$ cat src/rtl/ctrl_mem_arbiter_if.sv
// Bundles the host and controller request/response channels, the controller lock
// and the single BRAM port shared by ctrl_mem_arbiter.
interface ctrl_mem_arbiter_if #(
  parameter int MEM_ADDR_WIDTH = 9
);
  logic                      host_req_valid;
  logic                      host_req_ready;
  logic                      host_req_we;
  logic [MEM_ADDR_WIDTH-1:0] host_req_addr;
  logic [63:0]               host_req_wdata;
  logic                      host_rsp_valid;
  logic [63:0]               host_rsp_rdata;

  logic                      ctrl_req_valid;
  logic                      ctrl_req_ready;
  logic                      ctrl_req_we;
  logic [MEM_ADDR_WIDTH-1:0] ctrl_req_addr;
  logic [63:0]               ctrl_req_wdata;
  logic                      ctrl_rsp_valid;
  logic [63:0]               ctrl_rsp_rdata;
  logic                      ctrl_lock;

  logic                      mem_we;
  logic [MEM_ADDR_WIDTH-1:0] mem_addr;
  logic [63:0]               mem_din;
  logic [63:0]               mem_dout;

  // Arbiter side.
  modport slave (
    input  host_req_valid, host_req_we, host_req_addr, host_req_wdata,
    output host_req_ready, host_rsp_valid, host_rsp_rdata,
    input  ctrl_req_valid, ctrl_req_we, ctrl_req_addr, ctrl_req_wdata, ctrl_lock,
    output ctrl_req_ready, ctrl_rsp_valid, ctrl_rsp_rdata,
    output mem_we, mem_addr, mem_din,
    input  mem_dout
  );

  // Requester and memory side.
  modport master (
    output host_req_valid, host_req_we, host_req_addr, host_req_wdata,
    input  host_req_ready, host_rsp_valid, host_rsp_rdata,
    output ctrl_req_valid, ctrl_req_we, ctrl_req_addr, ctrl_req_wdata, ctrl_lock,
    input  ctrl_req_ready, ctrl_rsp_valid, ctrl_rsp_rdata,
    input  mem_we, mem_addr, mem_din,
    output mem_dout
  );
endinterface

$ cat src/rtl/ctrl_mem_arbiter.sv
// Round-robin arbiter sharing one 64-bit control-memory port between host and controller.
// Optional counters stat_conflicts/stat_host_stall are built when CTRL_MEM_ARB_STATS_EN is defined.
module ctrl_mem_arbiter #(
  parameter int MEM_ADDR_WIDTH   = 9,
  parameter int MEM_READ_LATENCY = 2
) (
  input  logic               clk,
  input  logic               rst,
  ctrl_mem_arbiter_if.slave  bus
`ifdef CTRL_MEM_ARB_STATS_EN
  ,
  output logic [31:0]        stat_conflicts,
  output logic [31:0]        stat_host_stall
`endif
);

  localparam logic [0:0] REQ_HOST = 1'b0;
  localparam logic [0:0] REQ_CTRL = 1'b1;
  localparam int         TAG_W    = 2;

  logic [0:0]                rr_last_q, rr_last_d;
  logic                      grant_host, grant_ctrl;
  logic                      accept_read;
  logic [MEM_ADDR_WIDTH-1:0] mem_addr_q, mem_addr_d;
  logic [63:0]               mem_din_q, mem_din_d;

  // Tag word: bit 1 = read in flight, bit 0 = requester.
  logic [TAG_W-1:0]          tag_in;
  logic [TAG_W-1:0]          tag_q [MEM_READ_LATENCY];
  logic [TAG_W-1:0]          tag_d [MEM_READ_LATENCY];
  logic [TAG_W-1:0]          tag_out;

  logic                      host_rsp_valid_q, host_rsp_valid_d;
  logic                      ctrl_rsp_valid_q, ctrl_rsp_valid_d;
  logic [63:0]               host_rsp_rdata_q, host_rsp_rdata_d;
  logic [63:0]               ctrl_rsp_rdata_q, ctrl_rsp_rdata_d;

  // Grant is purely combinational; the lock overrides round-robin the cycle it rises.
  always_comb begin
    grant_host = 1'b0;
    grant_ctrl = 1'b0;
    if (!rst) begin
      if (bus.ctrl_lock) begin
        grant_ctrl = bus.ctrl_req_valid;
      end else if (bus.host_req_valid && bus.ctrl_req_valid) begin
        grant_host = (rr_last_q != REQ_HOST);
        grant_ctrl = (rr_last_q == REQ_HOST);
      end else begin
        grant_host = bus.host_req_valid;
        grant_ctrl = bus.ctrl_req_valid;
      end
    end
  end

  always_comb begin
    rr_last_d   = rr_last_q;
    mem_addr_d  = mem_addr_q;
    mem_din_d   = mem_din_q;
    accept_read = 1'b0;
    tag_in      = '0;
    if (grant_host) begin
      rr_last_d   = REQ_HOST;
      mem_addr_d  = bus.host_req_addr;
      mem_din_d   = bus.host_req_wdata;
      accept_read = !bus.host_req_we;
      tag_in      = {!bus.host_req_we, REQ_HOST};
    end else if (grant_ctrl) begin
      rr_last_d   = REQ_CTRL;
      mem_addr_d  = bus.ctrl_req_addr;
      mem_din_d   = bus.ctrl_req_wdata;
      accept_read = !bus.ctrl_req_we;
      tag_in      = {!bus.ctrl_req_we, REQ_CTRL};
    end
  end

  assign bus.host_req_ready = grant_host;
  assign bus.ctrl_req_ready = grant_ctrl;
  assign bus.mem_we   = (grant_host && bus.host_req_we) || (grant_ctrl && bus.ctrl_req_we);
  assign bus.mem_addr = rst ? '0 : mem_addr_d;
  assign bus.mem_din  = rst ? '0 : mem_din_d;

  always_ff @(posedge clk) begin
    if (rst) begin
      rr_last_q  <= REQ_CTRL;
      mem_addr_q <= '0;
      mem_din_q  <= '0;
    end else begin
      rr_last_q  <= rr_last_d;
      mem_addr_q <= mem_addr_d;
      mem_din_q  <= mem_din_d;
    end
  end

  // Tag shift register tracks each accepted read until its BRAM data is valid.
  genvar gi;
  generate
    for (gi = 0; gi < MEM_READ_LATENCY; gi++) begin : g_tag
      if (gi == 0) begin : g_head
        assign tag_d[gi] = tag_in;
      end else begin : g_body
        assign tag_d[gi] = tag_q[gi-1];
      end
    end
  endgenerate

  always_ff @(posedge clk) begin
    if (rst) begin
      for (int i = 0; i < MEM_READ_LATENCY; i++) begin
        tag_q[i] <= '0;
      end
    end else begin
      tag_q <= tag_d;
    end
  end

  assign tag_out = tag_q[MEM_READ_LATENCY-1];

  always_comb begin
    host_rsp_valid_d = tag_out[1] && (tag_out[0] == REQ_HOST);
    ctrl_rsp_valid_d = tag_out[1] && (tag_out[0] == REQ_CTRL);
    host_rsp_rdata_d = host_rsp_valid_d ? bus.mem_dout : host_rsp_rdata_q;
    ctrl_rsp_rdata_d = ctrl_rsp_valid_d ? bus.mem_dout : ctrl_rsp_rdata_q;
  end

  always_ff @(posedge clk) begin
    if (rst) begin
      host_rsp_valid_q <= 1'b0;
      ctrl_rsp_valid_q <= 1'b0;
      host_rsp_rdata_q <= '0;
      ctrl_rsp_rdata_q <= '0;
    end else begin
      host_rsp_valid_q <= host_rsp_valid_d;
      ctrl_rsp_valid_q <= ctrl_rsp_valid_d;
      host_rsp_rdata_q <= host_rsp_rdata_d;
      ctrl_rsp_rdata_q <= ctrl_rsp_rdata_d;
    end
  end

  // Responses already in the output register are suppressed while reset is held.
  assign bus.host_rsp_valid = host_rsp_valid_q && !rst;
  assign bus.ctrl_rsp_valid = ctrl_rsp_valid_q && !rst;
  assign bus.host_rsp_rdata = rst ? '0 : host_rsp_rdata_q;
  assign bus.ctrl_rsp_rdata = rst ? '0 : ctrl_rsp_rdata_q;

`ifdef CTRL_MEM_ARB_STATS_EN
  logic [31:0] stat_conflicts_q, stat_conflicts_d;
  logic [31:0] stat_host_stall_q, stat_host_stall_d;

  always_comb begin
    stat_conflicts_d  = stat_conflicts_q;
    stat_host_stall_d = stat_host_stall_q;
    if (bus.host_req_valid && bus.ctrl_req_valid && (stat_conflicts_q != 32'hFFFF_FFFF)) begin
      stat_conflicts_d = stat_conflicts_q + 32'd1;
    end
    if (bus.host_req_valid && !grant_host && (stat_host_stall_q != 32'hFFFF_FFFF)) begin
      stat_host_stall_d = stat_host_stall_q + 32'd1;
    end
  end

  always_ff @(posedge clk) begin
    if (rst) begin
      stat_conflicts_q  <= '0;
      stat_host_stall_q <= '0;
    end else begin
      stat_conflicts_q  <= stat_conflicts_d;
      stat_host_stall_q <= stat_host_stall_d;
    end
  end

  assign stat_conflicts  = stat_conflicts_q;
  assign stat_host_stall = stat_host_stall_q;
`endif

endmodule

$ cat src/flat_wrapper.sv
// flat-port wrapper written by rule: the top's interface ports become plain ports
module ctrl_mem_arbiter_flat 
#(
  parameter int MEM_ADDR_WIDTH   = 9,
  parameter int MEM_READ_LATENCY = 2
)
  (clk, rst, bus_host_req_valid, bus_host_req_we, bus_host_req_addr, bus_host_req_wdata, bus_host_req_ready, bus_host_rsp_valid, bus_host_rsp_rdata, bus_ctrl_req_valid, bus_ctrl_req_we, bus_ctrl_req_addr, bus_ctrl_req_wdata, bus_ctrl_lock, bus_ctrl_req_ready, bus_ctrl_rsp_valid, bus_ctrl_rsp_rdata, bus_mem_we, bus_mem_addr, bus_mem_din, bus_mem_dout);
  ctrl_mem_arbiter_if #(.MEM_ADDR_WIDTH(MEM_ADDR_WIDTH)) bus_i ();
  input  logic clk;
  input  logic rst;
  input wire logic [$bits(bus_i.host_req_valid)-1:0] bus_host_req_valid;
  input wire logic [$bits(bus_i.host_req_we)-1:0] bus_host_req_we;
  input wire logic [$bits(bus_i.host_req_addr)-1:0] bus_host_req_addr;
  input wire logic [$bits(bus_i.host_req_wdata)-1:0] bus_host_req_wdata;
  output wire logic [$bits(bus_i.host_req_ready)-1:0] bus_host_req_ready;
  output wire logic [$bits(bus_i.host_rsp_valid)-1:0] bus_host_rsp_valid;
  output wire logic [$bits(bus_i.host_rsp_rdata)-1:0] bus_host_rsp_rdata;
  input wire logic [$bits(bus_i.ctrl_req_valid)-1:0] bus_ctrl_req_valid;
  input wire logic [$bits(bus_i.ctrl_req_we)-1:0] bus_ctrl_req_we;
  input wire logic [$bits(bus_i.ctrl_req_addr)-1:0] bus_ctrl_req_addr;
  input wire logic [$bits(bus_i.ctrl_req_wdata)-1:0] bus_ctrl_req_wdata;
  input wire logic [$bits(bus_i.ctrl_lock)-1:0] bus_ctrl_lock;
  output wire logic [$bits(bus_i.ctrl_req_ready)-1:0] bus_ctrl_req_ready;
  output wire logic [$bits(bus_i.ctrl_rsp_valid)-1:0] bus_ctrl_rsp_valid;
  output wire logic [$bits(bus_i.ctrl_rsp_rdata)-1:0] bus_ctrl_rsp_rdata;
  output wire logic [$bits(bus_i.mem_we)-1:0] bus_mem_we;
  output wire logic [$bits(bus_i.mem_addr)-1:0] bus_mem_addr;
  output wire logic [$bits(bus_i.mem_din)-1:0] bus_mem_din;
  input wire logic [$bits(bus_i.mem_dout)-1:0] bus_mem_dout;
  assign bus_i.host_req_valid = bus_host_req_valid;
  assign bus_i.host_req_we = bus_host_req_we;
  assign bus_i.host_req_addr = bus_host_req_addr;
  assign bus_i.host_req_wdata = bus_host_req_wdata;
  assign bus_host_req_ready = bus_i.host_req_ready;
  assign bus_host_rsp_valid = bus_i.host_rsp_valid;
  assign bus_host_rsp_rdata = bus_i.host_rsp_rdata;
  assign bus_i.ctrl_req_valid = bus_ctrl_req_valid;
  assign bus_i.ctrl_req_we = bus_ctrl_req_we;
  assign bus_i.ctrl_req_addr = bus_ctrl_req_addr;
  assign bus_i.ctrl_req_wdata = bus_ctrl_req_wdata;
  assign bus_i.ctrl_lock = bus_ctrl_lock;
  assign bus_ctrl_req_ready = bus_i.ctrl_req_ready;
  assign bus_ctrl_rsp_valid = bus_i.ctrl_rsp_valid;
  assign bus_ctrl_rsp_rdata = bus_i.ctrl_rsp_rdata;
  assign bus_mem_we = bus_i.mem_we;
  assign bus_mem_addr = bus_i.mem_addr;
  assign bus_mem_din = bus_i.mem_din;
  assign bus_i.mem_dout = bus_mem_dout;
  ctrl_mem_arbiter #(.MEM_ADDR_WIDTH(MEM_ADDR_WIDTH), .MEM_READ_LATENCY(MEM_READ_LATENCY)) u_core (.clk(clk), .rst(rst), .bus(bus_i));
endmodule
$ cat config.mk
export PLATFORM = ihp-sg13g2
export DESIGN_NAME = ctrl_mem_arbiter_flat
export DESIGN_NICKNAME = d
export VERILOG_FILES = /design/src/rtl/ctrl_mem_arbiter_if.sv /design/src/rtl/ctrl_mem_arbiter.sv /design/src/flat_wrapper.sv
export SDC_FILE = /design/constraint.sdc
export NUM_CORES = 1
export LEC_CHECK = 0
export ABC_AREA = 1
export BUFFER_PORTS_ARGS = -buffer_cell sg13g2_buf_2
export CAP_MARGIN = 20
export CORE_ASPECT_RATIO = 0.5
export CORE_MARGIN = 20
export CORE_UTILIZATION = 50
export DETAILED_ROUTE_END_ITERATION = 12
export HOLD_SLACK_MARGIN = 0.1
export PLACE_DENSITY = 0.83
export SKIP_LAST_GASP = 1
export SLEW_MARGIN = 20
export SYNTH_ARGS = -nofsm -noshare
export SYNTH_HDL_FRONTEND = slang
export SYNTH_SLANG_ARGS = --single-unit
$ cat constraint.sdc
create_clock -name clk -period 1 [get_ports clk]
set_clock_uncertainty 0.1 [all_clocks]
set_input_delay 0.05 -clock clk [delete_from_list [all_inputs] [get_ports clk]]
set_output_delay 0.05 -clock clk [all_outputs]
set_load 0.02 [all_outputs]
==> results.json, run 1 <==
{
  "drcViolationCount": 0,
  "syn_area_um2": 17040,
  "first_iter_violations": 1668,
  "hp-start": "bus_ctrl_req_wdata[4]",
  "layout-drive-gt1-share_pct": 30.75,
  "ir_drop_mv": 26.97,
  "cts_inserted_buffers": 31,
  "clock-sinks": 208,
  "hpwlAfterDp_mm": 39.96,
  "first_pass_iters": 5,
  "cp.arrival_ns": 1.49,
  "path_max_fanout": 8,
  "num_rows": 33,
  "min_path_type": "in2reg",
  "yosys_warnings": 1,
  "synth.distinct_cells": 18,
  "layout.cells.non_filler": 2095,
  "grt_use_total_pct": 17.15,
  "yosys.area.top_type_share_pct": 59.81,
  "core_area_um2": 32510,
  "final_nets": 2311,
  "violations": "negative setup slack",
  "reg2reg_depth": 13,
  "ant_nets": 0,
  "vias": 13770,
  "start_kind": "flop",
  "power_mw": 21.89,
  "drt-total-wl_mm": 83.08,
  "regToRegSetupSlack_ns": -0.61,
  "grt_max_degree": 9,
  "die_h_um": 170.5,
  "pwr-share-clk_pct": 32.9,
  "cts_htree_levels": 2,
  "finalSetupViolations": 407,
  "ioPinCount": 423,
  "synth_area_leaders": "dfrbpq_1, nand2_1, a22oi_1",
  "gr-total-overflow": 0,
  "grt_antenna_before_repair": 1,
  "cts_tree": "done",
  "pwr_density_cell_nw_per_um2": 723.0,
  "p_sw_share_pct": 19.84,
  "slowest_stage": "dfrbpq_2",
  "port_buffers": 422,
  "dp.cells": 1754,
  "intPower_mw": 17.54,
  "cap_violations": 0,
  "crit_path_end_kind": "output pin",
  "yosysSeqAreaShare_pct": 59.81,
  "p_leak_nw": 559.8,
  "root_buffer": "buf_8",
  "mostFrequentLayoutCells": "buf_2, tiehi, dfrbpq_1",
  "clk_latency_ns": 0.30,
  "die_w_um": 301.1,
  "p_switching_mw": 4.343,
  "well_tap_count": 0,
  "drv_fanout": 0,
  "tightestPinTransition_ns": 0.3301,
  "min_to": "u_core.mem_din_q[4]$_DFF_P_",
  "syn_avg_cell_area_um2": 16.15,
  "synth-seq-cells": 208,
  "wire_per_inst_um": 39.66,
  "initial_core_util_pct": 52.41,
  "netlist_instances": 1055,
  "seqPwrFrac_pct": 53.9,
  "hold_ws_ns": 0.07011,
  "syn2layout_area_growth_pct": 77.63,
  "p_comb_share_pct": 13.2,
  "cts_buffer_depth": 3,
  "status": "complete, but fails checks",
  "critical-path-max-stage-delay_ns": 0.19,
  "relSlewSlack_pct": 86.83,
  "required_ns": 0.85,
  "crit_type": "reg2out",
  "r2r_start": "u_core.rr_last_q$_SDFFE_PP1P_",
  "path_cells": "inv_4 -> nand2_2 -> nand2_2 -> nand2_2 -> buf_8 -> buf_16 -> buf_16 -> o21ai_1 -> buf_4 -> buf_8",
  "post-synth-top-area-cell": "dfrbpq_1",
  "fin_crit_sh_pct": 164.0,
  "final_common_cell": "buf_2",
  "slew_violations": 0,
  "min_period_ns": 1.640,
  "fin_ws_ns": -0.6401,
  "globalplace.congestion": 0.5791,
  "crit_top_cell": "nand2_2",
  "min_delay_path_depth": 5,
  "clk_pin_slew_worst_paths_ns": 0.03,
  "die-area_um2": 51350,
  "fmax_mhz": 609.7,
  "vias_per_cell": 6.574,
  "rsz0062_at_grt": "yes",
  "hold_violations": 0,
  "finalSetupTns_ns": -119.84,
  "grt_pass1_vias": 12210,
  "grt_pass1_wl_mm": 99.30,
  "r2r-end": "u_core.mem_addr_q[0]$_DFF_P_"
}
state kept, by name, indices dropped and copies added, names as in the netlist:
register,cells
u_core.ctrl_rsp_rdata_q,64
u_core.host_rsp_rdata_q,64
u_core.mem_din_q,64
u_core.mem_addr_q,9
u_core.tag_d,2
u_core.tag_out,2
u_core.ctrl_rsp_valid_q,1
u_core.host_rsp_valid_q,1
u_core.rr_last_q,1
what timing repair did:
| action | in CTS | in global routing |
|---|---|---|
| setup buffers | 102 | 52 |
| hold buffers | 188 | 8 |
| endpoints found under the hold margin | 194 | 10 |
| resized for setup | 77 | 121 |
| endpoints found under the setup margin | 133 | 282 |
| pin swaps | 18 | 47 |
logic make-up (layout without fill, tap and decap cells):
kind of cell | after synthesis | after routing | synth area share (%)
AO/OA/AOI/OAI | 276 | 276 | 16.03
buffers and inverters | 275 | 1107 | 10.58
flip-flops | 208 | 208 | 59.81
other | 1 | 209 | 0.04260
AND/OR/NAND/NOR | 295 | 295 | 13.54
worst max-delay path: cells and delay by family (launching register included):
family / cells / cell delay (ns)
AOI/OAI and AO/OA: 1 / 0.12
buffers and inverters: 6 / 0.61
DFF: 1 / 0.19
and+or+nand+nor: 3 / 0.27
synth_stat cells:
cell type	n
nor2_1	1
nand2_2	2
o21ai_1	74
buf_1	34
nand2_1	208
buf_4	3
nor2b_1	80
inv_1	198
inv_2	1
tiehi	1
nor2_2	1
dfrbpq_1	208
a22oi_1	128
buf_8	5
nand4_1	2
a21oi_1	74
buf_2	34
nand2b_1	1
how the worst max path moves through the flow:
stage / startpoint / end / slack, ns / depth (start not counted)
2_1_floorplan: u_core.rr_last_q$_SDFFE_PP1P_ / u_core.mem_din_q[23]$_DFF_P_ / -0.03 / 7
3_3_place_gp: bus_host_req_valid / bus_mem_din[37] / -0.13 / 10
3_5_place_dp: bus_host_req_valid / bus_mem_din[0] / -0.18 / 10
4_1_cts: u_core.rr_last_q$_SDFFE_PP1P_ / bus_mem_din[17] / -0.41 / 10
5_1_grt: u_core.rr_last_q$_SDFFE_PP1P_ / bus_mem_din[41] / -0.69 / 10
6_report: u_core.rr_last_q$_SDFFE_PP1P_ / bus_mem_din[41] / -0.64 / 10
layout make-up:
| type | instances | area, um^2 |
|---|---|---|
| tie cells | 208 | 1510 |
| diodes | 1 | 5.443 |
| clock buffers | 33 | 1388 |
| inverters | 199 | 1096 |
| flip-flops and latches | 208 | 10200 |
| fillers | 560 | 2243 |
| repair buffers | 875 | 10860 |
| multi-input cells | 571 | 5213 |
power by group through the flow:
| stage | combinational (mW) | clock [mW] | sequential (mW) |
|---|---|---|---|
| 3_3_place_gp | 1.61 | 0 | 11.8 |
| 5_1_grt | 2.99 | 7.41 | 11.8 |
| 4_1_cts | 2.34 | 6.84 | 11.8 |
| 2_1_floorplan | 0.831 | 0 | 11.8 |
| 3_5_place_dp | 1.65 | 0 | 11.8 |
| 6_report | 2.89 | 7.20 | 11.8 |
through the flow:
step                      instance area [um^2]  util (%)  setup WS [ns]
after CTS                                29220     89.88        -0.4140
final                                    30270     93.10        -0.6401
after detailed placement                 23480     72.23        -0.1809
after global placement                   23480     72.21        -0.1346
after global routing                     30270     93.10        -0.6907
after floorplan                          18630         -       -0.03176
routing by layer:
metal / vias up / GRT usage (%) / wire length, um
Metal5: - / 0 / 162
Metal4: 46 / 6.717 / 18250
Metal3: 1766 / 18.58 / 26620
Metal2: 6547 / 47.48 / 38050
Metal1: 5413 / - / -
No activity file was read; power rests on OpenSTA's default activity.
==> run 2, diff against run 1 <==
- ABC_AREA: 1 -> 0
- PLACE_DENSITY: 0.83 -> 0.81
==> results.json, run 2 <==
{
  "status": "complete, but fails checks",
  "violations": "negative hold slack, negative setup slack",
  "fin_ws_ns": -0.5516,
  "ioPinCount": 423,
  "syn2layout_area_growth_pct": 72.58,
  "synthFlopType": "dfrbpq_1",
  "timing.critical_path.buf_inv": 4,
  "hpwlAfterDp_mm": 42.87,
  "first_iter_violations": 1390,
  "syn_area_um2": 18830,
  "yosysSeqAreaShare_pct": 54.11,
  "start_kind": "flop",
  "power_mw": 22.00,
  "die-area_um2": 55730,
  "synth.distinct_cells": 22,
  "reg_top3": "u_core.ctrl_rsp_rdata_q: 64 flops, u_core.host_rsp_rdata_q: 64 flops, u_core.mem_din_q: 64 flops",
  "layout-drive-gt1-share_pct": 30.81,
  "final_nets": 2317,
  "cp_top_family": "compound AO/OA/AOI/OAI gates",
  "clk_latency_ns": 0.31,
  "synth_area_leaders": "dfrbpq_1, nor2b_1, a21oi_1",
  "vias": 13920,
  "port_buffers": 422,
  "min_path_type": "in2reg",
  "path_max_fanout": 6,
  "min_period_ns": 1.552,
  "ant_nets": 0,
  "grt_pass1_vias": 11960,
  "final_util_pct": 89.63,
  "grt_use_total_pct": 14.67,
  "synth-seq-cells": 208,
  "crit_type": "reg2out",
  "placed_cell_area_um2": 25310,
  "cap_violations": 0,
  "num-fill-cells": 866,
  "first_pass_iters": 5,
  "yosys_warnings": 1,
  "fmax_mhz": 644.5,
  "finalSetupViolations": 270,
  "cts_buffer_depth": 3,
  "yosys.area.top_type_share_pct": 54.11,
  "globalplace.congestion": 0.5737,
  "hold_violations": 23,
  "syn_avg_cell_area_um2": 17.34,
  "required_ns": 0.85,
  "p_leak_nw": 669.1,
  "grt_antenna_before_repair": 0,
  "yosysMostFrequentCell": "dfrbpq_1",
  "cts_htree_levels": 2,
  "critical-path-max-stage-delay_ns": 0.21,
  "ir_drop_mv": 29.59,
  "slowest_stage": "a221oi_1",
  "path_cells": "nand2b_2 -> buf_8 -> buf_16 -> buf_8 -> a221oi_1 -> a21o_1 -> buf_8",
  "grt_pass1_wl_mm": 94.47,
  "gr-total-overflow": 0,
  "post-synth-top-area-cell": "dfrbpq_1",
  "dp.cells": 1814,
  "rsz0062_at_grt": "yes",
  "well_tap_count": 0,
  "hold_ws_ns": -0.08227,
  "cts_tree": "done",
  "vias_per_cell": 6.630,
  "final_common_cell": "buf_2",
  "mostFrequentLayoutCells": "buf_2, tiehi, dfrbpq_1",
  "pwr_density_cell_nw_per_um2": 676.8,
  "layout.cells.non_filler": 2100,
  "final_cell_area_um2": 32500,
  "drt-total-wl_mm": 80.74,
  "initial_core_util_pct": 51.93,
  "crit_top_cell": "buf_8",
  "wire_per_inst_um": 38.45,
  "slew_violations": 0,
  "clk_pin_slew_worst_paths_ns": 0.03,
  "fin_crit_sh_pct": 155.2,
  "dp_slack_ns": -0.1335,
  "crit_path_end_kind": "output pin",
  "root_buffer": "buf_8",
  "finalSetupTns_ns": -56.70,
  "cp.arrival_ns": 1.40,
  "tightestPinTransition_ns": 0.2446,
  "relSlewSlack_pct": 90.25,
  "drv_fanout": 0,
  "diodes": 0,
  "grt_max_degree": 9,
  "die_h_um": 177.2,
  "cts_inserted_buffers": 31,
  "netlist_instances": 1086,
  "core_area_um2": 36260,
  "drcViolationCount": 0,
  "die_w_um": 314.5,
  "netlist_top_cells_count": "dfrbpq_1, nor2b_1, a21oi_1, o21ai_1, nand2_1",
  "clock-sinks": 208,
  "num_rows": 35
}
run 2: changes by cell type in the layout (fill, tap and decap cells not counted), moves of 52 or more:
cell and change:
a21o_1 +73, nand2_1 -88, o21ai_1 +55, nand2b_1 +72, inv_1 -131, a221oi_1 +73, a22oi_1 -128, nor2b_1 +52
run 2: path summary, 6_finish.rpt:
check	start	endpoint	slack, ns	cells past startpoint
setup / recovery	u_core.rr_last_q$_SDFFE_PP1P_	bus_mem_din[9]	-0.55	7
hold / removal	bus_ctrl_req_wdata[22]	u_core.mem_din_q[22]$_DFF_P_	-0.08	4
setup reg to reg	u_core.rr_last_q$_SDFFE_PP1P_	u_core.mem_din_q[40]$_DFF_P_	-0.40	9
hold reg to reg	u_core.tag_d[0]$_SDFF_PP0_	u_core.tag_out[0]$_SDFF_PP0_	0.21	1
run 2: power breakdown:
| group | internal [mW] | switching (mW) |
|---|---|---|
| registers | 11.7 | 0.115 |
| logic | 1.59 | 1.41 |
| clock network | 4.42 | 2.79 |
run 2: final cells by class:
class / count / area, um^2 / area share, %
Timing Repair Buffer: 885 / 12040 / 37.05
Sequential cell: 208 / 10190 / 31.36
Multi-Input combinational cell: 699 / 6995 / 21.52
Tie cell: 208 / 1510 / 4.645
Clock buffer: 33 / 1388 / 4.271
Inverter: 67 / 372.0 / 1.144
run 2: layer usage:
metal	wire length (um)	share of wire [%]	global-route usage [%]	up-vias
Metal4	14940	19	3.600	8
Metal2	41160	51	43.25	6696
Metal1	-	-	-	5718
Metal3	24580	30	15.56	1502
Metal5	47	0.058	0	-
run 2: cell families after synthesis:
kind of cell           synth area share [%]
DFF                                   54.11
and+or+nand+nor                       13.54
AOI/OAI and AO/OA                     23.09
buffers and inverters                 9.221
other                               0.03854
run 2: worst register-to-register path, stage by stage (launching register included):
cell	delay, ns
dfrbpq_1	0.18
nand2b_2	0.13
and3_2	0.24
buf_8	0.14
buf_16	0.08
a21o_1	0.14
buf_1	0.08
buf_1	0.07
buf_1	0.06
buf_1	0.07
run 2: timing repair:
item                                    4_1_cts  5_1_grt
gates resized for setup                      75      156
endpoints found under the hold margin       205       76
pin swaps                                    32       68
hold buffers                                149        5
endpoints found under the setup margin      158      321
setup buffers                                46       71
==> run 3, diff against run 2 <==
- TNS_END_PERCENT: not set -> 20
==> results.json, run 3 (synthesis results as in run 2) <==
{
  "status": "complete, but fails checks",
  "violations": "negative hold slack, negative setup slack",
  "ioPinCount": 423,
  "fin_ws_ns": -0.5779,
  "grt_max_degree": 9,
  "grt_use_total_pct": 13.93,
  "slew_violations": 0,
  "required_ns": 0.85,
  "drcViolationCount": 0,
  "ant_nets": 0,
  "hp-start": "bus_ctrl_req_wdata[45]",
  "pwr_density_cell_nw_per_um2": 696.5,
  "reg_top3": "u_core.ctrl_rsp_rdata_q: 64 flops, u_core.host_rsp_rdata_q: 64 flops, u_core.mem_din_q: 64 flops",
  "grt_pass1_wl_mm": 89.88,
  "hpwlAfterDp_mm": 43.75,
  "well_tap_count": 0,
  "final_common_cell": "buf_2",
  "gr-total-overflow": 0,
  "p_leak_nw": 691.8,
  "die-area_um2": 55730,
  "min_period_ns": 1.578,
  "globalplace.congestion": 0.5599,
  "num_rows": 35,
  "clock-sinks": 208,
  "finalSetupViolations": 294,
  "fin_crit_sh_pct": 157.8,
  "min_path_type": "in2reg",
  "ir_drop_mv": 14.66,
  "layout-drive-gt1-share_pct": 28.77,
  "finalSetupTns_ns": -66.08,
  "path_max_fanout": 7,
  "vias_per_cell": 6.202,
  "vias": 12680,
  "initial_core_util_pct": 51.93,
  "die_w_um": 314.5,
  "syn2layout_area_growth_pct": 64.31,
  "drt-total-wl_mm": 68.25,
  "crit_path_end_kind": "output pin",
  "hold_violations": 23,
  "regToRegSetupSlack_ns": -0.38,
  "grt_antenna_before_repair": 0,
  "cp.arrival_ns": 1.43,
  "relSlewSlack_pct": 88.44,
  "root_buffer": "buf_8",
  "startpoint": "u_core.rr_last_q$_SDFFE_PP1P_",
  "clk_latency_ns": 0.30,
  "final_nets": 2261,
  "diodes": 0,
  "port_buffers": 422,
  "top_usage_layer": "Metal2",
  "cts_htree_levels": 2,
  "metal4_usage_pct": 2.046,
  "tightestPinTransition_ns": 0.2898,
  "dp.cells": 1814,
  "dp_slack_ns": -0.2580,
  "cts_tree": "done",
  "cts_inserted_buffers": 31,
  "die_h_um": 177.2,
  "layout.cells.non_filler": 2044,
  "wire_per_inst_um": 33.39,
  "grt_pass1_vias": 11470,
  "cap_violations": 0,
  "use_metal2_pct": 41.80,
  "cts_buffer_depth": 3,
  "hold_ws_ns": -0.05247,
  "first_iter_violations": 1134,
  "metal3_usage_pct": 15.26,
  "core_area_um2": 36260,
  "ctsHoldBuffers": 142,
  "drv_fanout": 0,
  "clk_pin_slew_worst_paths_ns": 0.03,
  "rsz0062_at_grt": "yes",
  "fmax_mhz": 633.7,
  "r2r_start": "u_core.rr_last_q$_SDFFE_PP1P_",
  "crit_type": "reg2out",
  "first_pass_iters": 5,
  "start_kind": "flop",
  "mostFrequentLayoutCells": "buf_2, tiehi, dfrbpq_1"
}
[run 3: through the flow]
step | total power [mW] | instance area [um^2] | hold WS (ns) | util [%]
floorplan | 12.83 | 20330 | 0.06124 | -
global placement | 13.68 | 25510 | 0.1326 | 70.34
detailed placement | 13.75 | 25540 | 0.1362 | 70.42
CTS | 21.04 | 29890 | -0.09817 | 82.44
global route | 21.98 | 30940 | -0.06306 | 85.33
finish | 21.55 | 30940 | -0.05247 | 85.33
[run 3: power by group]
part / switching, mW / internal [mW] / total, mW
registers: 0.103 / 11.7 / 11.8
clock network: 2.55 / 4.41 / 6.96
logic: 1.30 / 1.50 / 2.80
[run 3: routing by layer]
metal   routed length (um)  vias up  share of wire, %
Metal1                   -     5607                 -
Metal2               37620     5976                55
Metal3               20290     1087                30
Metal4               10310        7                15
Metal5                  30        -             0.044
[run 3: layout make-up]
| class | instances | area (um^2) |
|---|---|---|
| clock buffer | 33 | 1388 |
| multi-input combinational | 699 | 6907 |
| timing repair buffer | 829 | 10580 |
| fill | 1114 | 5318 |
| tie | 208 | 1510 |
| sequential | 208 | 10190 |
| inverter | 67 | 370.1 |
[run 3: worst max-delay path, cell delays in order, from the launching register on]
cell and delay [ns]:
dfrbpq_2 0.19, nand2b_2 0.17, buf_8 0.13, buf_16 0.08
a221oi_1 0.27, a21o_1 0.18, buf_8 0.10
[run 3: repair_timing]
action,4_1_cts,5_1_grt
hold endpoints to repair,203,67
cloned,0,0
gates resized for setup,44,66
setup buffers,22,33
pin swaps,20,41
endpoints found under the setup margin,167,356
[run 3: path summary, 6_finish.rpt]
check                            endpoint  cells after the start
max                       bus_mem_din[38]                      6
min          u_core.mem_din_q[45]$_DFF_P_                      4
max reg2reg   u_core.mem_din_q[8]$_DFF_P_                      7
min reg2reg  u_core.tag_out[1]$_SDFF_PP0_                      1
